This run uses the IHP SG13G2 PDK with a modified .lib file. The gates' delay, capacitance and power values were changed, so the results differ from those of the original IHP SG13G2. The other PDK files (.lef, .gds, wire RC) are unchanged.

File: src/rtl/key_debounce.sv
// key_debounce: multi-key debouncer and press encoder.
//
// Each raw key input passes through a two-flop synchronizer and then a
// per-key FSM (Released / PressChk / Pressed / ReleaseChk). A new level is
// accepted only once it has held for StableTicks enable ticks. All outputs
// are registered. They follow the FSM state by one clock.
//
// Ports:
//   clk_i            system clock
//   rst_ni           asynchronous active-low reset
//   enable_in_i      debounce sample tick (one clk wide, or held high)
//   keys_raw_i       raw asynchronous key inputs, active-high
//   key_level_o      debounced key levels
//   press_pulse_o    one-clk pulse per accepted press
//   release_pulse_o  one-clk pulse per accepted release
//   key_strobe_o     one-clk pulse when any key was pressed
//   key_code_o       lowest pressed key index, valid with key_strobe_o
module key_debounce #(
  parameter int unsigned NKeys       = 4,
  parameter int unsigned StableTicks = 4,
  parameter int unsigned CodeW       = (NKeys > 1) ? $clog2(NKeys) : 1
) (
  input  logic             clk_i,
  input  logic             rst_ni,
  input  logic             enable_in_i,
  input  logic [NKeys-1:0] keys_raw_i,
  output logic [NKeys-1:0] key_level_o,
  output logic [NKeys-1:0] press_pulse_o,
  output logic [NKeys-1:0] release_pulse_o,
  output logic             key_strobe_o,
  output logic [CodeW-1:0] key_code_o
);

  localparam int unsigned CntW = $clog2(StableTicks + 1);
  localparam logic [CntW-1:0] CntLast = CntW'(StableTicks - 1);

  typedef enum logic [1:0] {
    StReleased,
    StPressChk,
    StPressed,
    StReleaseChk
  } state_e;

  // Synchronizer
  logic [NKeys-1:0] sync1_q, sync2_q;

  always_ff @(posedge clk_i or negedge rst_ni) begin
    if (!rst_ni) begin
      sync1_q <= '0;
      sync2_q <= '0;
    end else begin
      sync1_q <= keys_raw_i;
      sync2_q <= sync1_q;
    end
  end

  // Per-key FSM state register
  state_e          state_q [NKeys];
  state_e          state_d [NKeys];
  logic [CntW-1:0] cnt_q   [NKeys];
  logic [CntW-1:0] cnt_d   [NKeys];

  always_ff @(posedge clk_i or negedge rst_ni) begin
    if (!rst_ni) begin
      for (int i = 0; i < int'(NKeys); i++) begin
        state_q[i] <= StReleased;
        cnt_q[i]   <= '0;
      end
    end else begin
      for (int i = 0; i < int'(NKeys); i++) begin
        state_q[i] <= state_d[i];
        cnt_q[i]   <= cnt_d[i];
      end
    end
  end

  // Next-state logic. Entering a CHK state ignores enable_in_i, so the entry
  // cycle is never counted as a tick.
  always_comb begin
    for (int i = 0; i < int'(NKeys); i++) begin
      state_d[i] = state_q[i];
      cnt_d[i]   = cnt_q[i];
      unique case (state_q[i])
        StReleased: begin
          if (sync2_q[i]) begin
            state_d[i] = StPressChk;
            cnt_d[i]   = '0;
          end
        end
        StPressChk: begin
          if (!sync2_q[i]) begin
            state_d[i] = StReleased;
            cnt_d[i]   = '0;
          end else if (enable_in_i) begin
            if (cnt_q[i] == CntLast) begin
              state_d[i] = StPressed;
              cnt_d[i]   = '0;
            end else begin
              cnt_d[i] = cnt_q[i] + 1'b1;
            end
          end
        end
        StPressed: begin
          if (!sync2_q[i]) begin
            state_d[i] = StReleaseChk;
            cnt_d[i]   = '0;
          end
        end
        StReleaseChk: begin
          if (sync2_q[i]) begin
            state_d[i] = StPressed;
            cnt_d[i]   = '0;
          end else if (enable_in_i) begin
            if (cnt_q[i] == CntLast) begin
              state_d[i] = StReleased;
              cnt_d[i]   = '0;
            end else begin
              cnt_d[i] = cnt_q[i] + 1'b1;
            end
          end
        end
        default: begin
          state_d[i] = StReleased;
          cnt_d[i]   = '0;
        end
      endcase
    end
  end

  // Output logic. The level only changes on PressChk->Pressed and
  // ReleaseChk->Released, so its edges are exactly the press/release events;
  // a bounce back from ReleaseChk to Pressed keeps the level high.
  logic [NKeys-1:0] level_d, press_d, release_d;
  logic             strobe_d;
  logic [CodeW-1:0] code_d;
  logic [NKeys-1:0] key_level_q, press_pulse_q, release_pulse_q;
  logic             key_strobe_q;
  logic [CodeW-1:0] key_code_q;

  always_comb begin
    level_d = '0;
    for (int i = 0; i < int'(NKeys); i++) begin
      level_d[i] = (state_q[i] == StPressed) || (state_q[i] == StReleaseChk);
    end
    press_d   = level_d & ~key_level_q;
    release_d = ~level_d & key_level_q;
    strobe_d  = |press_d;
    code_d    = key_code_q;
    // Descending scan so the lowest pressed index wins.
    for (int i = int'(NKeys) - 1; i >= 0; i--) begin
      if (press_d[i]) begin
        code_d = CodeW'(i);
      end
    end
  end

  always_ff @(posedge clk_i or negedge rst_ni) begin
    if (!rst_ni) begin
      key_level_q     <= '0;
      press_pulse_q   <= '0;
      release_pulse_q <= '0;
      key_strobe_q    <= 1'b0;
      key_code_q      <= '0;
    end else begin
      key_level_q     <= level_d;
      press_pulse_q   <= press_d;
      release_pulse_q <= release_d;
      key_strobe_q    <= strobe_d;
      key_code_q      <= code_d;
    end
  end

  assign key_level_o     = key_level_q;
  assign press_pulse_o   = press_pulse_q;
  assign release_pulse_o = release_pulse_q;
  assign key_strobe_o    = key_strobe_q;
  assign key_code_o      = key_code_q;

endmodule

File: config.mk
export PLATFORM = ihp-sg13g2
export DESIGN_NAME = key_debounce
export DESIGN_NICKNAME = d
export VERILOG_FILES = /design/src/rtl/key_debounce.sv
export SDC_FILE = /design/constraint.sdc
export NUM_CORES = 1
export LEC_CHECK = 0
export BUFFER_PORTS_ARGS = -buffer_cell sg13g2_buf_2
export CAP_MARGIN = 10
export CORE_MARGIN = 20
export CORE_UTILIZATION = 30
export CTS_BUF_LIST = sg13g2_buf_2 sg13g2_buf_4 sg13g2_buf_8
export DETAILED_ROUTE_END_ITERATION = 8
export GPL_TIMING_DRIVEN = 0
export LIB_FILES = /design/modified/sg13g2_stdcell_typ_1p20V_25C.lib
export PLACE_DENSITY = 0.52
export REMOVE_ABC_BUFFERS = 1
export SYNTH_ARGS = -nofsm -noshare
export SYNTH_HDL_FRONTEND = slang
export SYNTH_SLANG_ARGS = --single-unit
File: constraint.sdc
create_clock -name clk_i -period 3.7 [get_ports clk_i]
set_clock_uncertainty 0.1 [all_clocks]
set_input_delay 0.74 -clock clk_i [delete_from_list [all_inputs] [get_ports clk_i]]
set_output_delay 0.74 -clock clk_i [all_outputs]
set_load 0.01 [all_outputs]
File: ihp-sg13g2_excerpts/config.mk
# Some lines of ihp-sg13g2/config.mk
# A value set with ?= is a default, which the design's own settings replace.
export DONT_USE_CELLS += \
sg13g2_lgcp_1 \
sg13g2_sighold \
sg13g2_slgcp_1 \
sg13g2_dfrbp_2
export CORE_MARGIN ?= 17.5
export PLACE_DENSITY ?= 0.65
export MIN_ROUTING_LAYER    ?= Metal2
export MAX_ROUTING_LAYER    ?= Metal5
File: ihp-sg13g2_excerpts/tech.lef
# Some lines of ihp-sg13g2/lef/sg13g2_tech.lef
LAYER Metal1
  TYPE ROUTING ;
  DIRECTION HORIZONTAL ;
  PITCH 0.42 ;
  WIDTH 0.16 ;
END Metal1
LAYER Metal2
  TYPE ROUTING ;
  DIRECTION VERTICAL ;
  PITCH 0.48 ;
  WIDTH 0.20 ;
END Metal2
LAYER Metal3
  TYPE ROUTING ;
  DIRECTION HORIZONTAL ;
  PITCH 0.42 ;
  WIDTH 0.20 ;
END Metal3
LAYER Metal4
  TYPE ROUTING ;
  DIRECTION VERTICAL ;
  PITCH 0.48 ;
  WIDTH 0.20 ;
END Metal4
LAYER Metal5
  TYPE ROUTING ;
  DIRECTION HORIZONTAL ;
  PITCH 0.42 ;
  WIDTH 0.20 ;
END Metal5
# Some lines of ihp-sg13g2/lef/sg13g2_stdcell.lef
SITE CoreSite
  CLASS CORE ;
  SIZE 0.48 BY 3.78 ;
END CoreSite
File: ihp-sg13g2_excerpts/setRC.tcl
# Some lines of ihp-sg13g2/setRC.tcl
# Resistance in kohm and capacitance in pF, per um of wire. Final timing uses extracted values instead.
set_layer_rc -layer Metal2 -resistance 2.53519E-03 -capacitance 1.69121E-04
set_layer_rc -layer Metal3 -resistance 1.54329E-03 -capacitance 1.82832E-04
set_layer_rc -layer Metal4 -resistance 6.31424E-04 -capacitance 1.66454E-04
set_layer_rc -layer Metal5 -resistance 6.84051E-04 -capacitance 8.57431E-05
set_wire_rc -signal -resistance 2.07259E-03 -capacitance 1.73072E-04
set_wire_rc -clock -resistance 2.48603E-03 -capacitance 1.44812E-04
File: ihp-sg13g2_excerpts/modified/cells.lib
/* modified .lib: these are not the original PDK's values */
/* Excerpt of the modified library that the flow read. It holds, for a selection of cell families,
   the type with the most instances after synthesis (run 1). It also covers part of the worst setup
   path after layout (run 1). Some of that path's arcs have their delay table, with only the index
   points near the path's slews and loads. Of an arc's conditions, only those that set its delay on
   the path are kept. Further tables are examples, with their first few index points only.
   Everything else is left out. */
/* /design/modified/sg13g2_stdcell_typ_1p20V_25C.lib (modified) */
library (sg13g2_stdcell_typ_1p20V_25C) {
  delay_model : table_lookup;
  capacitive_load_unit (1,pf);
  leakage_power_unit : "1pW";
  time_unit : "1ns";
  voltage_unit : "1V";
  nom_voltage : 1.2;
  power_lut_template (POWER_7x7ds1) {
    variable_1 : input_transition_time;
    variable_2 : total_output_net_capacitance;
  }
  lu_table_template (TIMING_DELAY_7x7ds1) {
    variable_1 : input_net_transition;
    variable_2 : total_output_net_capacitance;
  }
  power_lut_template (passive_POWER_7x1ds1) {
    variable_1 : input_transition_time;
  }
  cell (sg13g2_a21oi_1) {
    area : 9.072;
    cell_leakage_power : 108.753;
    pin (Y) {
      direction : "output";
      function : "!((A1*A2)+B1)";
      max_capacitance : 0.3;
      timing () {
        related_pin : "A1";
        timing_sense : negative_unate;
        timing_type : combinational;
        cell_rise (TIMING_DELAY_7x7ds1) {
          index_1 ("0.0186, 0.0966, 0.174");
          index_2 ("0.001, 0.0234");
          values ( \
            "0.0440956, 0.167981", \
            "0.0682889, 0.198492", \
            "0.0815324, 0.224145" \
          );
        }
      }
    }
    pin (A1) {
      direction : "input";
      capacitance : 0.00274267;
    }
    pin (A2) {
      direction : "input";
      capacitance : 0.00277504;
    }
    pin (B1) {
      direction : "input";
      capacitance : 0.00261924;
    }
  }
  cell (sg13g2_buf_1) {
    area : 7.2576;
    pin (X) {
      direction : "output";
      function : "A";
      max_capacitance : 0.3;
      timing () {
        related_pin : "A";
        timing_sense : positive_unate;
        timing_type : combinational;
        cell_rise (TIMING_DELAY_7x7ds1) {
          index_1 ("0.0186, 0.0966");
          index_2 ("0.039, 0.0648");
          values ( \
            "0.201792, 0.29314", \
            "0.244951, 0.336156" \
          );
        }
      }
    }
    pin (A) {
      direction : "input";
      capacitance : 0.00239919;
    }
  }
  cell (sg13g2_buf_16) {
    area : 45.36;
    cell_leakage_power : 1343.83;
    pin (X) {
      direction : "output";
      function : "A";
      max_capacitance : 4.8;
    }
    pin (A) {
      direction : "input";
      capacitance : 0.0180729;
    }
  }
  cell (sg13g2_buf_2) {
    area : 9.072;
    pin (X) {
      direction : "output";
      function : "A";
      max_capacitance : 0.6;
      timing () {
        related_pin : "A";
        timing_sense : positive_unate;
        timing_type : combinational;
        cell_rise (TIMING_DELAY_7x7ds1) {
          index_1 ("0.0186, 0.0966, 0.174");
          index_2 ("0.001, 0.0468");
          values ( \
            "0.0712067, 0.160277", \
            "0.118756, 0.209198", \
            "0.149521, 0.241845" \
          );
        }
      }
    }
    pin (A) {
      direction : "input";
      capacitance : 0.00277642;
    }
  }
  cell (sg13g2_dfrbpq_1) {
    area : 48.9888;
    cell_leakage_power : 403.308;
    pin (Q) {
      direction : "output";
      function : "IQ";
      max_capacitance : 0.3;
      timing () {
        related_pin : "CLK";
        timing_sense : non_unate;
        timing_type : rising_edge;
        cell_rise (TIMING_DELAY_7x7ds1) {
          index_1 ("0.0186, 0.0966, 0.174");
          index_2 ("0.001, 0.0234, 0.039");
          values ( \
            "0.231342, 0.327903, 0.392011", \
            "0.286947, 0.384359, 0.448638", \
            "0.324937, 0.42217, 0.486433" \
          );
        }
      }
    }
    pin (CLK) {
      direction : "input";
      capacitance : 0.00282507;
      internal_power () {
        rise_power (passive_POWER_7x1ds1) {
          index_1 ("0.0186, 0.0966, 0.174");
          values ( \
            "0.00927931, 0.00895482, 0.008977" \
          );
        }
      }
    }
    pin (D) {
      direction : "input";
      capacitance : 0.00144801;
    }
    pin (RESET_B) {
      direction : "input";
      capacitance : 0.00518839;
    }
    ff (IQ,IQN) {
      clear : "RESET_B'";
      clocked_on : "CLK";
      next_state : "D";
    }
  }
  cell (sg13g2_inv_1) {
    area : 5.4432;
    cell_leakage_power : 37.8019;
    pin (Y) {
      direction : "output";
      function : "!(A)";
      max_capacitance : 0.3;
      timing () {
        related_pin : "A";
        timing_sense : negative_unate;
        timing_type : combinational;
        cell_rise (TIMING_DELAY_7x7ds1) {
          index_1 ("0.0186, 0.0966");
          index_2 ("0.001, 0.0234, 0.039");
          values ( \
            "0.0197421, 0.081501, 0.123012", \
            "0.0382401, 0.122284, 0.165448" \
          );
        }
      }
    }
    pin (A) {
      direction : "input";
      capacitance : 0.00375636;
    }
  }
  cell (sg13g2_mux2_1) {
    area : 18.144;
    cell_leakage_power : 155.194;
    pin (X) {
      direction : "output";
      function : "(!S*A0)+(S*A1)";
      max_capacitance : 0.3;
      timing () {
        related_pin : "S";
        timing_sense : negative_unate;
        timing_type : combinational;
        when : "(A0 * !A1)";
        cell_fall (TIMING_DELAY_7x7ds1) {
          index_1 ("0.174, 0.3294");
          index_2 ("0.001, 0.0234");
          values ( \
            "0.30536, 0.409462", \
            "0.353576, 0.457826" \
          );
        }
      }
    }
    pin (A0) {
      direction : "input";
      capacitance : 0.00319763;
    }
    pin (A1) {
      direction : "input";
      capacitance : 0.0033173;
    }
    pin (S) {
      direction : "input";
      capacitance : 0.00580786;
    }
  }
  cell (sg13g2_nand2_1) {
    area : 7.2576;
    cell_leakage_power : 41.4353;
    pin (Y) {
      direction : "output";
      function : "!(A*B)";
      max_capacitance : 0.3;
      internal_power () {
        related_pin : "B";
        rise_power (POWER_7x7ds1) {
          index_1 ("0.0186, 0.0966");
          index_2 ("0.001, 0.0234");
          values ( \
            "0.00174552, 0.00187754", \
            "0.00160901, 0.00175573" \
          );
        }
      }
    }
    pin (A) {
      direction : "input";
      capacitance : 0.0031168;
    }
    pin (B) {
      direction : "input";
      capacitance : 0.00321637;
    }
  }
  cell (sg13g2_nand3_1) {
    area : 9.072;
    pin (Y) {
      direction : "output";
      function : "!(A*B*C)";
      max_capacitance : 0.3;
      timing () {
        related_pin : "A";
        timing_sense : negative_unate;
        timing_type : combinational;
        cell_fall (TIMING_DELAY_7x7ds1) {
          index_1 ("0.0966, 0.174, 0.3294");
          index_2 ("0.001, 0.0234");
          values ( \
            "0.0958004, 0.299572", \
            "0.118174, 0.348214", \
            "0.149241, 0.429466" \
          );
        }
      }
    }
    pin (A) {
      direction : "input";
      capacitance : 0.00311015;
    }
    pin (B) {
      direction : "input";
      capacitance : 0.00325025;
    }
    pin (C) {
      direction : "input";
      capacitance : 0.0032175;
    }
  }
  cell (sg13g2_nor2b_1) {
    area : 9.072;
    cell_leakage_power : 139.376;
    pin (Y) {
      direction : "output";
      function : "!(A+!B_N)";
      max_capacitance : 0.3;
    }
    pin (A) {
      direction : "input";
      capacitance : 0.00359588;
    }
    pin (B_N) {
      direction : "input";
      capacitance : 0.00278709;
    }
  }
  cell (sg13g2_nor3_1) {
    area : 9.072;
    pin (Y) {
      direction : "output";
      function : "!(A+B+C)";
      max_capacitance : 0.3;
      timing () {
        related_pin : "C";
        timing_sense : negative_unate;
        timing_type : combinational;
        cell_rise (TIMING_DELAY_7x7ds1) {
          index_1 ("0.0966, 0.174, 0.3294, 0.6408");
          index_2 ("0.001, 0.0234, 0.039");
          values ( \
            "0.0911179, 0.325265, 0.481616", \
            "0.109893, 0.359838, 0.515832", \
            "0.13615, 0.428026, 0.589048", \
            "0.174057, 0.539497, 0.72253" \
          );
        }
      }
    }
    pin (A) {
      direction : "input";
      capacitance : 0.00370351;
    }
    pin (B) {
      direction : "input";
      capacitance : 0.00371738;
    }
    pin (C) {
      direction : "input";
      capacitance : 0.00356547;
    }
  }
  cell (sg13g2_o21ai_1) {
    area : 9.072;
    cell_leakage_power : 67.1192;
    pin (Y) {
      direction : "output";
      function : "!((A1+A2)*B1)";
      max_capacitance : 0.3;
      timing () {
        related_pin : "A1";
        timing_sense : negative_unate;
        timing_type : combinational;
        cell_rise (TIMING_DELAY_7x7ds1) {
          index_1 ("0.0186, 0.0966, 0.174");
          index_2 ("0.001, 0.0234, 0.039");
          values ( \
            "0.078873, 0.26388, 0.390561", \
            "0.112511, 0.302118, 0.429133", \
            "0.134383, 0.334843, 0.462323" \
          );
        }
      }
    }
    pin (A1) {
      direction : "input";
      capacitance : 0.00384357;
    }
    pin (A2) {
      direction : "input";
      capacitance : 0.00380828;
    }
    pin (B1) {
      direction : "input";
      capacitance : 0.00365898;
    }
  }
  cell (sg13g2_or4_2) {
    area : 16.3296;
    cell_leakage_power : 81.6408;
    pin (X) {
      direction : "output";
      function : "(A+B+C+D)";
      max_capacitance : 0.6;
      timing () {
        related_pin : "A";
        timing_sense : positive_unate;
        timing_type : combinational;
        cell_rise (TIMING_DELAY_7x7ds1) {
          index_1 ("0.0186, 0.0966, 0.174");
          index_2 ("0.001, 0.0468, 0.078");
          values ( \
            "0.12823, 0.253006, 0.326193", \
            "0.203113, 0.328302, 0.401428", \
            "0.257626, 0.385786, 0.458439" \
          );
        }
      }
    }
    pin (A) {
      direction : "input";
      capacitance : 0.00359509;
    }
    pin (B) {
      direction : "input";
      capacitance : 0.00349318;
    }
    pin (C) {
      direction : "input";
      capacitance : 0.0034489;
    }
    pin (D) {
      direction : "input";
      capacitance : 0.00332928;
    }
  }
  cell (sg13g2_xor2_1) {
    area : 14.5152;
    cell_leakage_power : 105.346;
    pin (X) {
      direction : "output";
      function : "(A^B)";
      max_capacitance : 0.3;
      timing () {
        related_pin : "A";
        timing_sense : non_unate;
        timing_type : combinational;
        cell_rise (TIMING_DELAY_7x7ds1) {
          index_1 ("0.0186, 0.0966, 0.174");
          index_2 ("0.001, 0.0234, 0.039");
          values ( \
            "0.0563772, 0.18304, 0.269792", \
            "0.083846, 0.214816, 0.30185", \
            "0.100656, 0.241565, 0.329327" \
          );
        }
      }
      internal_power () {
        related_pin : "B";
        rise_power (POWER_7x7ds1) {
          index_1 ("0.0186, 0.0966");
          index_2 ("0.001, 0.0234, 0.039");
          values ( \
            "0.00630832, 0.00593661, 0.00574444", \
            "0.00568967, 0.00564039, 0.00551623" \
          );
        }
      }
    }
    pin (A) {
      direction : "input";
      capacitance : 0.00540055;
    }
    pin (B) {
      direction : "input";
      capacitance : 0.00482747;
    }
  }
}
Results with the modified .lib:
# After elaboration in Yosys (flattened, before gate mapping)
# Cells that the tools add are included.
# classes
addsub	4
n_eq_ne	40
muxes	68
bitwise_logic	4
n_reduce_logical	18
# ops
operator	count
$mux 2	36
$mux 3	24
$ne 3x3->1 const B	16
$pmux 3 s4	4
$pmux 2 s4	4
$reduce_and 6->1	4
$eq 2x2->1 const B	8
$ne 2x2->1 const B	8
$add 3x1->3 const B	4
$eq 3x2->1 const B	4
$and 4x4->4	2
$eq 2x1->1 const B	4
$logic_not 2->1	4
$not 4->4	2
$reduce_and 2->1	4
$logic_or 1x1->1	4
$reduce_bool 4->1	1
$reduce_or 4->1	1
# totals
register_bits	43
inputBits	7
output_inout_bits	15
wordCells	149

# Logic depth before layout (Yosys ltp)
# Gate-level depths: netlist (run 1).
# depth
depth_word	7
ltp_mapped	4
ltp_nobuf	4

# Worst setup path after synthesis (run 1)
# Ideal clock, no wire load.
# synth_timing
kind	in2reg
start	input enable_in_i
end	register state_q[1] (netlist name)
setup_time_ps	191
t_arrival_ps	1376
required_ps	3409
slack_ps	2033
cell_stages	4
path_buffers	1
cell_sequence	buf_16 nand3_1 nor3_2 mux2_1
# synth_between
elab_chain_cells	2
word_cells_on_any_way	3
cone_classes	eq/ne: 2; reduce/logical: 1
# synth_rtl
item	line_no	source
start: declaration	25	input logic enable_in_i,
$ne 3x3->1 (no line)	n/a	
$reduce_and 6->1 (no line) (*)	n/a	
end signal: indexed assignment	66	state_q[i] <= StReleased;
end signal: indexed assignment	71	state_q[i] <= state_d[i];
end: declaration	58	state_e state_q [NKeys];
# Mark *: on every way between the ends. The rest lies on a longest branch, timed or not.
# A chain may end at the register's enable or synchronous reset.

# Worst setup path in the final report (run 1)
# layout_timing
start	input enable_in_i
end	register state_q[5] (netlist name)
# Same word-level chain as after synthesis.

# The excerpt's cells in the synthesized netlist (run 1)
# synth_cell_usage
cell_type	count	total_area_um2
dfrbpq_1	43	2106.5
nand2_1	15	108.9
nand3_1	14	127.0
o21ai_1	12	108.9
xor2_1	11	159.7
nor2b_1	7	63.5
inv_1	7	38.1
nor3_1	5	45.4
mux2_1	4	72.6
buf_16	1	45.4
or4_2	1	16.3
a21oi_1	1	9.1
types not in the excerpt (6)	15	170.6
all cells	136	3071.8

# Cell delays on the worst setup path of the routed design (run 1)
# Loads are pin plus wire capacitance. Wire resistance can move a delay away from a plain table lookup.
# layout_launch
kind	in2reg
port_arrival_ns	0.7400
# layout_path_arcs
cell_type	arc	edges	input_wire_delay_ns	input_transition_ns	fanout	load_pF	cell_delay_ns
buf_2	A -> X	rise -> rise	0.0000	0.0001	2	0.0130	0.0830
buf_1	A -> X	rise -> rise	0.0001	0.0460	8	0.0509	0.2584
nand3_1	A -> Y	rise -> fall	0.0012	0.2688	2	0.0119	0.2636
nor3_1	C -> Y	fall -> rise	0.0001	0.2135	2	0.0141	0.2690
mux2_1	S -> X	rise -> fall	0.0001	0.2582	1	0.0022	0.3372
# layout_capture
t_arrival_ns	1.9528
required_ns	3.7247
slack_ns	1.7719

Results with the modified .lib:
==> impl_summary.md, run 1 <==
Floorplanning
The flow inserted 0 tap cells. The number of primary I/O pins is 22. The initial utilization of the core area, before any placement, comes to 31.0%.

The site row count is 26. The height of the die is 141 um. The die boundary width is 141 um. The area of the die is 19900 um^2. The region available for standard cell placement spans 9910 um^2.

Route
The first TritonRoute pass finished after 4 iterations. The overall routed net length is 4.68 mm. In the detailed route, the total length drawn on Metal3 is 2.07 mm. In the detailed route, the total length drawn on Metal4 is 55 um. The count of nets left with antenna violations once routing finished came out at 0.

The remaining design rule violation count is 0. The total routed wire length on the Metal2 layer is 2.55 mm. After detailed routing, the average wire length per cell comes to 26.1 um.

The final route contains 1099 vias. The average via count per standard cell is 6.14. The count of routing violations after the opening detailed-route iteration is 54.

Placement
Detailed placement finished with a half-perimeter wire length of 3.44 mm. The count of input and output buffers is 21. Routability-driven placement finished with a final weighted congestion of 0.473. Including well taps, the total number of placed cells is 165. Before CTS, the worst setup slack after placement is 1440 ps.

Worst setup path
STA classifies the critical path startpoint as an input port. Data on the critical path is required at its endpoint by 3720 ps. The critical path class is input port to flip-flop. STA classifies the critical path endpoint as a flip-flop. The endpoint arrival time on the critical path is 1950 ps. In this run the worst path has a maximum fanout of 8.

Final layout
The share of cells above drive strength 1 is 20.7%. From synthesis to final layout, the design area changed by 12.6%. Leaving out fill and tap cells, the most frequent cells in the layout are dfrbpq_1 (43), buf_2 (26), nand2_1 (15). The total number of nets in the final design is 183. The post-route non-filler standard cell count is 179. The number of diodes is 0. The most frequent standard cell in the layout excluding fill and tap cells is dfrbpq_1.

Timing
After layout, the worst setup slack is 1770 ps. On the final layout, the worst hold slack is 199 ps. Setup violations remaining at the end of the flow were counted as 0.

The final max-slew violation count is 0. Based on the critical path, the design can be clocked at up to 0.519 GHz. The time the worst path needs with I/O delays and setup is 1930 ps.

The normalized max-slew margin is 88.3%. The max-fanout violation count is 0. The total count of hold-check failures in the final report was 0. After routing, the total negative slack on setup checks comes to 0 ps. At the pin with the least slew margin, the transition time is 294 ps. Setup repair after global routing left no endpoint under its margin. The ratio of final minimum period to clock period is 52.1%.

Pwr
The leakage power summed over all cells is 267 nW. The completed layout was analyzed and its total power is 856 uW. The maximum vdd ir drop is 0.00108 V. The power density over the cells is 247 nW/um^2.

Clock tree
The count of hold-fix buffers inserted at cts is 0. Buffers inserted during clock tree synthesis total 9. The clock-pin slew reported for the worst setup and hold paths after clock tree synthesis is 50 ps. The clock tree from TritonCTS is built. The H-tree was split into 3 levels. The clock reaches the later pin of the worst-skew pair after 300 ps. No sink is reached through more buffers than the 2 on the longest clock path. For this design, the sink count on the clock tree is 43.

Once the clock tree was built, the setup fixing pass inserted 0 buffers. Once the clock tree was built, the resizer swapped 0 gates to a different size. The cell sitting at the root of the clock tree is a buf_4.

Yosys
In this run, distinct cell masters in the synthesized netlist total 18. The number of warnings reported in the yosys synthesis log is 1. Sequential cells were found to cover 68.6% of the synthesized design area. The number of storage elements in the synthesis netlist is 43. The post-synthesis instance area is 3070 um^2. Synthesis handed over a netlist of 136 instances. The mean area per synthesized cell is 22.6 um^2.

Global routing
Entering global routing, the biggest net connects 9 pins. The total overflow left after global routing is 0. The first global-routing pass estimated 7.31 mm of wire. In the global route stage, overall resource usage came out at 3.47%. The number of global-route vias before repair came to 1137.

The number of antenna violations at the first check in global routing is 0.

Flow run
The number of violations of the max-capacitance limit is 0.

Outcome
The flow ran to the end, and the final reports show no timing, DRC or antenna violations.

Min path
The path class of the tightest hold or removal check is flip-flop to flip-flop.
worst max-delay path, cell delays in order:
cell	delay, ps
buf_2	80
buf_1	260
nand3_1	260
nor3_1	270
mux2_1	340
logic make-up (layout without fill, tap and decap cells):
group	Yosys count	in the layout	share of synthesized area, %
simple gates	53	53	15.4
flops	43	43	68.6
xor+xnor	15	15	7.09
compound gates	13	13	3.84
buf+inv	8	51	2.72
mux	4	4	2.36
area by class of cell:
type,count,area [um^2]
Sequential cell,43,2110
Clock buffer,14,176
Fill cell,628,6450
Multi-Input combinational cell,85,882
Timing Repair Buffer,30,256
Inverter,7,38.1
through the flow:
step | utilization [%] | cell area [um^2]
2_1_floorplan | - | 3030
3_3_place_gp | 32.5 | 3220
3_5_place_dp | 33.1 | 3280
4_1_cts | 34.9 | 3460
5_1_grt | 34.9 | 3460
6_report | 34.9 | 3460
metal layers:
metal   GRT usage [%]  vias to the layer above  share of wire (%)
Metal1              -                      586                  -
Metal2           9.13                      498                 55
Metal3           5.24                       15                 44
Metal4              0                        0                1.2
Metal5              0                        -                  0
synth_stat cells:
| cell | instances | share of area [%] |
|---|---|---|
| a21oi_1 | 1 | 0.30 |
| buf_16 | 1 | 1.5 |
| dfrbpq_1 | 43 | 69 |
| inv_1 | 7 | 1.2 |
| mux2_1 | 4 | 2.4 |
| nand2_1 | 15 | 3.5 |
| nand2b_1 | 1 | 0.30 |
| nand3_1 | 14 | 4.1 |
| nand4_1 | 4 | 1.4 |
| nor2_1 | 4 | 0.95 |
| nor2b_1 | 7 | 2.1 |
| nor3_1 | 5 | 1.5 |
| nor3_2 | 1 | 0.53 |
| o21ai_1 | 12 | 3.5 |
| or4_1 | 1 | 0.47 |
| or4_2 | 1 | 0.53 |
| xnor2_1 | 4 | 1.9 |
| xor2_1 | 11 | 5.2 |
flip-flops by register name, indices dropped and copies added, names as in the netlist:
register,flops
key_code_o,2
cnt_q,12
sync2_q,4
sync1_q,4
press_pulse_o,4
key_strobe_o,1
release_pulse_o,4
key_level_o,4
state_q,8
final timing paths:
kind                       depth (start not counted)         end         from  slack [ps]
max in group asynchronous                          3  state_q[0]       rst_ni        2150
hold / removal                                     0  sync2_q[0]   sync1_q[0]         200
setup / recovery                                   5  state_q[5]  enable_in_i        1770
min in group asynchronous                          2  state_q[4]       rst_ni         950
hold reg to reg                                    0  sync2_q[0]   sync1_q[0]         200
setup reg to reg                                   3  state_q[5]     cnt_q[6]        2270
power by group:
part	internal, mW	total, mW	switching, mW
clock	0.0778	0.182	0.104
sequential	0.574	0.597	0.0232
combinational	0.0297	0.0765	0.0467
total	0.681	0.856	0.174
No activity file was read; power rests on OpenSTA's default activity.
==> run 2, diff against run 1 <==
Settings changed: ABC_AREA from default to 1, PLACE_DENSITY 0.52 to 0.54.
Clock period 3.7 ns to 1.65 ns, I/O delays scaled along.
Results with the modified .lib:
==> run 2 against run 1 <==
Total power rose by 110%. Register-to-register slack got worse by 1800 ps. Synthesized area rose by 0.83%. Die area rose by 0.59%. Critical path depth fell by 4.
==> impl_summary.md, run 2 <==
Worst setup path
The data required time at the worst endpoint is 1220 ps (was 3720 ps). The endpoint arrival time on the critical path is 750 ps (was 1950 ps). The family with the most delay on the worst path is flip-flops (was simple AND/OR/NAND/NOR gates).

The master of the slowest instance on the critical path is dfrbpq_1 (was mux2_1). The critical path startpoint category is a flip-flop (was input port). The highest cell delay on the worst timing path is 310 ps (was 340 ps). The total buffers and inverters traversed by the critical path is 1 (was 2). CP Cell Sequence: buf_2 (was buf_2 -> buf_1 -> nand3_1 -> nor3_1 -> mux2_1). The maximum fanout count along the critical path is 3 (was 8). The critical path class is flip-flop to output pin (was input port to flip-flop). The nature of the critical path endpoint is an output pin (was flip-flop).

Final layout
Commonest non-fill, non-tap cells in the layout: dfrbpq_1 (43), buf_2 (26), nand2_1 (24), nor2_1 (24), inv_1 (23) (was dfrbpq_1 (43), buf_2 (26), nand2_1 (15)). The filler cell count in the final layout was 642 (was 628). The share of cells above drive strength 1 came to 24.0% (was 20.7%). The number of diodes is 0 (unchanged). Registers with the most flip-flops: cnt_q x12, state_q x8 (unchanged). The flip-flop count of the largest register, all copies and words added is 12 (unchanged). The sequential cell area is 2110 um^2 (unchanged). The register with the highest flop count is cnt_q (unchanged).

The total number of nets in the final design is 204 (was 183). The layout-stage area growth over the synthesis result is 13.9% (was 12.6%). The most frequent standard cell in the layout excluding fill and tap cells is dfrbpq_1 (unchanged). The area used by multi-input combinational logic is 820 um^2 (was 882 um^2).

Yosys
Most area-consuming cells after synthesis: dfrbpq_1 (68%), nand2_1 (5.6%), nor2_1 (5.6%), inv_1 (4.0%), a21oi_1 (3.2%) (was dfrbpq_1 (69%), xor2_1 (5.2%), nand3_1 (4.1%), nand2_1 (3.5%), o21ai_1 (3.5%)). The post-synthesis cell type count is 15 (was 18). The number of storage elements in the synthesis netlist is 43 (unchanged). The fraction of synthesized cell area taken by the top area cell type was 68.0% (was 68.6%). Leading cell types by count after synthesis: dfrbpq_1 (43), nand2_1 (24), nor2_1 (24) (was dfrbpq_1 (43), nand2_1 (15), nand3_1 (14)).

The number of instances in the synthesized netlist is 156 (was 136). The number of warnings reported in the yosys synthesis log is 1 (unchanged). The post-synthesis instance area is 3100 um^2 (was 3070 um^2).

The most used flip-flop cell after synthesis was dfrbpq_1 (unchanged). The most used standard cell by instance count after synthesis is dfrbpq_1 (unchanged). The mean area per synthesized cell is 19.9 um^2 (was 22.6 um^2). The largest area contributor in the netlist is dfrbpq_1 (unchanged). The share of the yosys chip area belonging to registers came to 68.0% (was 68.6%).

Floorplanning
The height of the die came to 142 um (was 141 um). The effective utilization at floorplan is 31.1% (was 31.0%). The number of tap cells added at floorplan is 0 (unchanged). The number of primary I/O pins came to 22 (unchanged). The core region area is 9950 um^2 (was 9910 um^2). The site row count was 26 (unchanged). The area of the die is 20100 um^2 (was 19900 um^2). The die boundary width came to 142 um (was 141 um).

Clock tree
The clock buffer count from CTS was 9 (unchanged). The number of H-tree levels was 3 (unchanged). The number of sinks handled by clock tree synthesis is 43 (unchanged). The CTS root buffer is buf_4 (unchanged).

The total setup buffers inserted after CTS is 0 (unchanged). The clock-pin slew reported for the worst setup and hold paths after clock tree synthesis came to 60 ps (was 50 ps). The count of cells resized by post-cts repair is 0 (unchanged).

The number of buffers between clock root and the deepest sink is 2 (unchanged). The count of hold-fix buffers inserted at cts came to 0 (unchanged). The clock tree from TritonCTS is built (unchanged). The clock network latency to the later pin of the worst-skew pair is 310 ps (was 300 ps).

Route
The antenna violation net count after detailed routing came to 0 (unchanged). The remaining design rule violation count is 0 (unchanged). The overall routed net length came to 4.13 mm (was 4.68 mm). The first-pass detailed-route iteration total is 2 (was 4). The count of routing violations after the opening detailed-route iteration is 52 (was 54). The average via count per standard cell is 5.21 (was 6.14).

The average detailed-routed wire length per instance is 20.6 um (was 26.1 um). The via count of the routed design is 1042 (was 1099).

Placement
The count of input and output buffers was 21 (unchanged). The placer's final routability congestion estimate is 0.469 (was 0.473). The half-perimeter wire length after detailed placement came to 3.04 mm (was 3.44 mm).

Timing
The max-fanout violation count is 0 (unchanged). The total negative slack for setup checks is 0 ps (unchanged). Timing would allow up to 0.848 GHz. The normalized max-slew margin is 87.9% (was 88.3%).

The total count of hold-check failures in the final report is 0 (unchanged). The worst path uses 71.5% of the clock period. The final max-slew violation count was 0 (unchanged).

The final setup violation count came to 0 (unchanged). The time the worst path needs with I/O delays and setup is 1180 ps. Setup repair after global routing missed its margin: false (unchanged). The transition time at the pin with the least slew margin was 303 ps (was 294 ps).

Global routing
The total overflow reported by the global router came to 0 (unchanged). The pin count of the biggest net entering global routing was 9 (unchanged). The total routing usage reported by global routing was 3.07% (was 3.47%). The number of antenna violations at the first check in global routing is 0 (unchanged).

The wire length of the first global-routing pass is 6.27 mm (was 7.31 mm). The number of global-route vias before repair is 1026 (was 1137).

Pwr
The switching share of total power is 18.7% (was 20.3%). The sequential fraction of design power is 70.3% (was 69.8%). The switching power is 340 uW (was 174 uW).

The leakage power summed over all cells is 267 nW (about the same). The clock network fraction of design power is 22.2% (was 21.3%). The portion of total power attributed to combinational logic came to 7.5% (was 8.9%). The maximum vdd ir drop came to 0.00297 V (was 0.00108 V). The power density over the cells is 515 nW/um^2 (was 247 nW/um^2). The internal power contribution came to 1.48 mW (was 681 uW). The post-route total power came to 1.82 mW (was 856 uW).

Flow run
The number of violations of the max-capacitance limit is 0 (unchanged).

Min path
The type of the tightest min-delay check was flip-flop to flip-flop (unchanged).

Outcome
Result of the run: completed (unchanged).
==> run 2: cell types whose count changed in the layout (fill, tap and decap cells not counted), sizes merged, moves of 12 or more <==
cell   previous run  this run
inv               7        23
o21ai            12         0
nand3            14         0
a21oi             1        15
nand2            15        28
nor2              4        25
==> run 2: routing by layer <==
| metal | vias up | wire length, um | GRT usage [%] | share of wire [%] |
|---|---|---|---|---|
| Metal2 | 439 | 2070 | 6.81 | 50 |
| Metal3 | 4 | 2030 | 5.58 | 49 |
| Metal5 | - | 0 | 0 | 0 |
| Metal1 | 599 | - | - | - |
| Metal4 | 0 | 27 | 0 | 0.65 |
==> run 2: final cells by class <==
type                       count  area share (%)
sequential                    43            59.7
multi-input combinational     89            23.3
timing repair buffer          31            8.49
clock buffer                  14            4.99
inverter                      23            3.55
==> run 2: cells by family (layout without fill, tap and decap cells) <==
kind of cell,after synthesis,in the layout,share of synthesized area [%]
buffers and inverters,24,68,5.51
AND/OR/NAND/NOR,66,66,17.6
XOR/XNOR,8,8,3.75
AO/OA/AOI/OAI,15,15,5.10
flip-flops,43,43,68.0
==> run 2: power groups by stage <==
stage                     Combinational [mW]  Clock [mW]  Sequential, mW
final                                  0.137       0.403            1.28
after global routing                   0.155       0.456            1.28
after CTS                              0.137       0.422            1.28
after detailed placement               0.137           0            1.30
after global placement                 0.131           0            1.30
after floorplan                       0.0671           0            1.30
==> run 2: path summary, 6_finish.rpt <==
check / from / end / slack [ps] / cells after the start
setup / recovery: key_level_o[3] / key_level_o[3] / 470 / 1
hold / removal: sync1_q[0] / sync2_q[0] / 200 / 0
setup reg to reg: state_q[3] / cnt_q[4] / 490 / 4
hold reg to reg: sync1_q[0] / sync2_q[0] / 200 / 0
max in group asynchronous: rst_ni / key_strobe_o / 500 / 3
min in group asynchronous: rst_ni / sync1_q[3] / 480 / 2
==> run 2: stage by stage <==
stage	hold slack [ps]	cells	setup slack, ps	utilization [%]	instance area, um^2
floorplan	175	155	652	-	3050
global placement	176	176	117	32.6	3240
detailed placement	177	182	164	33.0	3290
CTS	17.4	196	433	34.8	3460
global route	205	200	360	35.4	3530
finish	201	200	471	35.4	3530
==> run 3, diff against run 2 <==
Settings changed: PLACE_DENSITY 0.54 to 0.52.
Clock period 1.65 ns to 1.1 ns, I/O delays scaled along.
Results with the modified .lib:
==> run 3 against run 2 <==
Wire length increased by 4.0%. Core utilization increased by 1.5 points. Sequential share of layout area decreased by 2.1 points. Non-clock buffer count increased by 11.
==> impl_summary.md, run 3 (synthesized netlist as in run 2, its figures left out) <==
Outcome
Result of the run: completed (unchanged).

Clock tree
The clock-pin slew reported for the worst setup and hold paths after clock tree synthesis is 50 ps (was 60 ps). The number of buffers between clock root and the deepest sink is 2 (unchanged). The clock tree from TritonCTS is built (unchanged). The clock network latency to the later pin of the worst-skew pair came to 300 ps (was 310 ps). The number of H-tree levels was 3 (unchanged). The clock buffer count from CTS came to 9 (unchanged).

The number of sinks handled by clock tree synthesis came to 43 (unchanged). The CTS root buffer is buf_4 (unchanged).

Timing
The final setup violation count came to 0 (unchanged). The ratio of final minimum period to clock period is 95.1%. The transition time at the pin with the least slew margin is 310 ps (was 303 ps).

The final max-slew violation count came to 0 (unchanged). The total count of hold-check failures in the final report came to 0 (unchanged). The max-fanout violation count was 0 (unchanged). The worst-case setup margin in the final layout came to 54.2 ps (was 471 ps).

The final worst hold slack is 199 ps (was 201 ps). The highest clock rate is 0.956 GHz. Setup repair after global routing missed its margin: true (was false). Counting I/O delays and the setup requirement, the final critical path takes 1050 ps. The normalized max-slew margin is 87.6% (was 87.9%).

Worst setup path
The data required time at the worst endpoint is 780 ps (was 1220 ps). The register-to-register setup slack is 60 ps (was 490 ps). The worst reg-to-reg path cell count is 4 (unchanged).

The master of the slowest instance on the critical path is dfrbpq_2 (was dfrbpq_1). The reg-to-reg startpoint is state_q[7] (was state_q[3]). The highest cell delay on the worst timing path is 310 ps (about the same). The total buffers and inverters traversed by the critical path is 1 (unchanged). The endpoint arrival time on the critical path is 730 ps (was 750 ps).

The nature of the critical path endpoint is an output pin (unchanged). The critical path startpoint category is a flip-flop (unchanged). The maximum fanout count along the critical path is 3 (unchanged). The critical path class is flip-flop to output pin (unchanged). The family with the most delay on the worst path was flip-flops (unchanged). The reg-to-reg endpoint was cnt_q[10] (was cnt_q[4]). CP Cell Sequence: buf_8 (was buf_2).

Global routing
The pin count of the biggest net entering global routing is 9 (unchanged). The number of global-route vias before repair was 1207 (was 1026). The layer with the highest usage after global routing is Metal2 (unchanged). The total overflow reported by the global router came to 0 (unchanged).

The routing usage on Metal3 is 6.12% (was 5.58%). The global-route track usage on Metal2 came to 7.26% (was 6.81%). The Metal4 track demand over resource in global routing was 0% (unchanged). The total routing usage reported by global routing is 3.32% (was 3.07%). The number of antenna violations at the first check in global routing is 0 (unchanged). The wire length of the first global-routing pass is 7.00 mm (was 6.27 mm).

Min path
The cell count of the worst hold path came to 0 (unchanged). The worst hold path startpoint is sync1_q[1] (was sync1_q[0]). The type of the tightest min-delay check is flip-flop to flip-flop (unchanged). The end point of the worst hold path is sync2_q[1] (was sync2_q[0]).

Flow run
The number of violations of the max-capacitance limit was 0 (unchanged).

Route
The overall routed net length is 4.29 mm (was 4.13 mm). The remaining design rule violation count is 0 (unchanged). The average detailed-routed wire length per instance is 20.3 um (was 20.6 um).

The antenna violation net count after detailed routing is 0 (unchanged). The average via count per standard cell is 5.20 (was 5.21). The via count of the routed design is 1097 (was 1042). The first-pass detailed-route iteration total is 2 (unchanged). The count of routing violations after the opening detailed-route iteration is 18 (was 52).

Placement
The count of input and output buffers is 21 (unchanged). The placer's final routability congestion estimate is 0.471 (was 0.469). The placement-stage worst setup slack is -179 ps (was 164 ps). The post-place instance area is 3300 um^2 (was 3290 um^2). The half-perimeter wire length after detailed placement is 3.06 mm (was 3.04 mm).

Floorplanning
The site row count is 26 (unchanged). The number of primary I/O pins is 22 (unchanged). The effective utilization at floorplan is 31.1% (unchanged). The die boundary width is 142 um (unchanged). The number of tap cells added at floorplan was 0 (unchanged). The core region area is 9950 um^2 (unchanged). The height of the die is 142 um (unchanged). The area of the die came to 20100 um^2 (unchanged).

Final layout
The core utilization of the finished layout is 36.9% (was 35.4%). The register with the highest flop count is cnt_q (unchanged). The number of diodes is 0 (unchanged).

The share of cells above drive strength 1 is 32.2% (was 24.0%). The most frequent standard cell in the layout excluding fill and tap cells is dfrbpq_1 (unchanged). The flip-flop count of the largest register, all copies and words added is 12 (unchanged). Commonest non-fill, non-tap cells in the layout: dfrbpq_1 (36), buf_2 (25), inv_1 (23) (was dfrbpq_1 (43), buf_2 (26), nand2_1 (24), nor2_1 (24), inv_1 (23)). The total number of nets in the final design is 215 (was 204). Registers with the most flip-flops: cnt_q x12, state_q x8 (unchanged). The layout-stage area growth over the synthesis result is 18.7% (was 13.9%). The final instance area is 3680 um^2 (was 3530 um^2).

Pwr
The maximum vdd ir drop is 0.00416 V (was 0.00297 V). The leakage power summed over all cells came to 262 nW (was 267 nW). The power density over the cells is 750 nW/um^2 (was 515 nW/um^2).
[run 3: cell types whose count changed in the layout (fill, tap and decap cells not counted), moves of 4 or more]
cell / previous run / this run
nor2_2: 1 / 5
nand2_1: 24 / 17
nor2_1: 24 / 20
dfrbpq_2: 0 / 7
buf_1: 6 / 17
dfrbpq_1: 43 / 36
nand2_2: 4 / 11
[run 3: layer usage]
layer | wire, um | part of all wire [%]
Metal5 | 0 | 0
Metal4 | 38 | 0.89
Metal3 | 1940 | 45
Metal2 | 2320 | 54
[run 3: worst reg2reg max path, stage delays in order, from the launching register on]
cell      delay (ps)
dfrbpq_2         320
xnor2_1          140
nor2_2           130
a21oi_1           90
nor2_1            80
[run 3: how the worst max path moves through the flow]
stage | start | endpoint | slack (ps) | depth (start not counted)
global route | state_q[5] | cnt_q[8] | -10 | 4
CTS | state_q[3] | cnt_q[4] | 3 | 4
finish | key_level_o[3] | key_level_o[3] | 50 | 1
floorplan | key_level_o[2] | key_code_o[0] | 100 | 6
detailed placement | rst_ni | sync2_q[0] | -180 | 3
global placement | rst_ni | key_level_o[2] | -320 | 1
[run 3: where the power goes]
part	internal, mW	switching [mW]	total [mW]
logic	0.0907	0.144	0.235
clock network	0.262	0.342	0.604
registers	1.88	0.0392	1.92
[run 3: through the flow]
step,power [mW],std cells,setup TNS (ps)
global placement,2.15,176,-13490
floorplan,2.05,155,0
detailed placement,2.15,184,-4920
global route,2.89,211,-63.9
finish,2.76,211,0
CTS,2.77,202,0
[run 3: repair_timing]
action	in CTS	in global routing
hold buffers	4	0
setup buffers	0	9
hold endpoints to repair	4	0
endpoints found under the setup margin	13	15
pin swaps	0	6
gates resized for setup	10	11
[run 3: final cells by class]
type,instances,area [um^2]
inverters,23,125
multi-input cells,89,864
clock buffers,14,176
repair buffers,42,394
flip-flops and latches,43,2120
fillers,649,6280
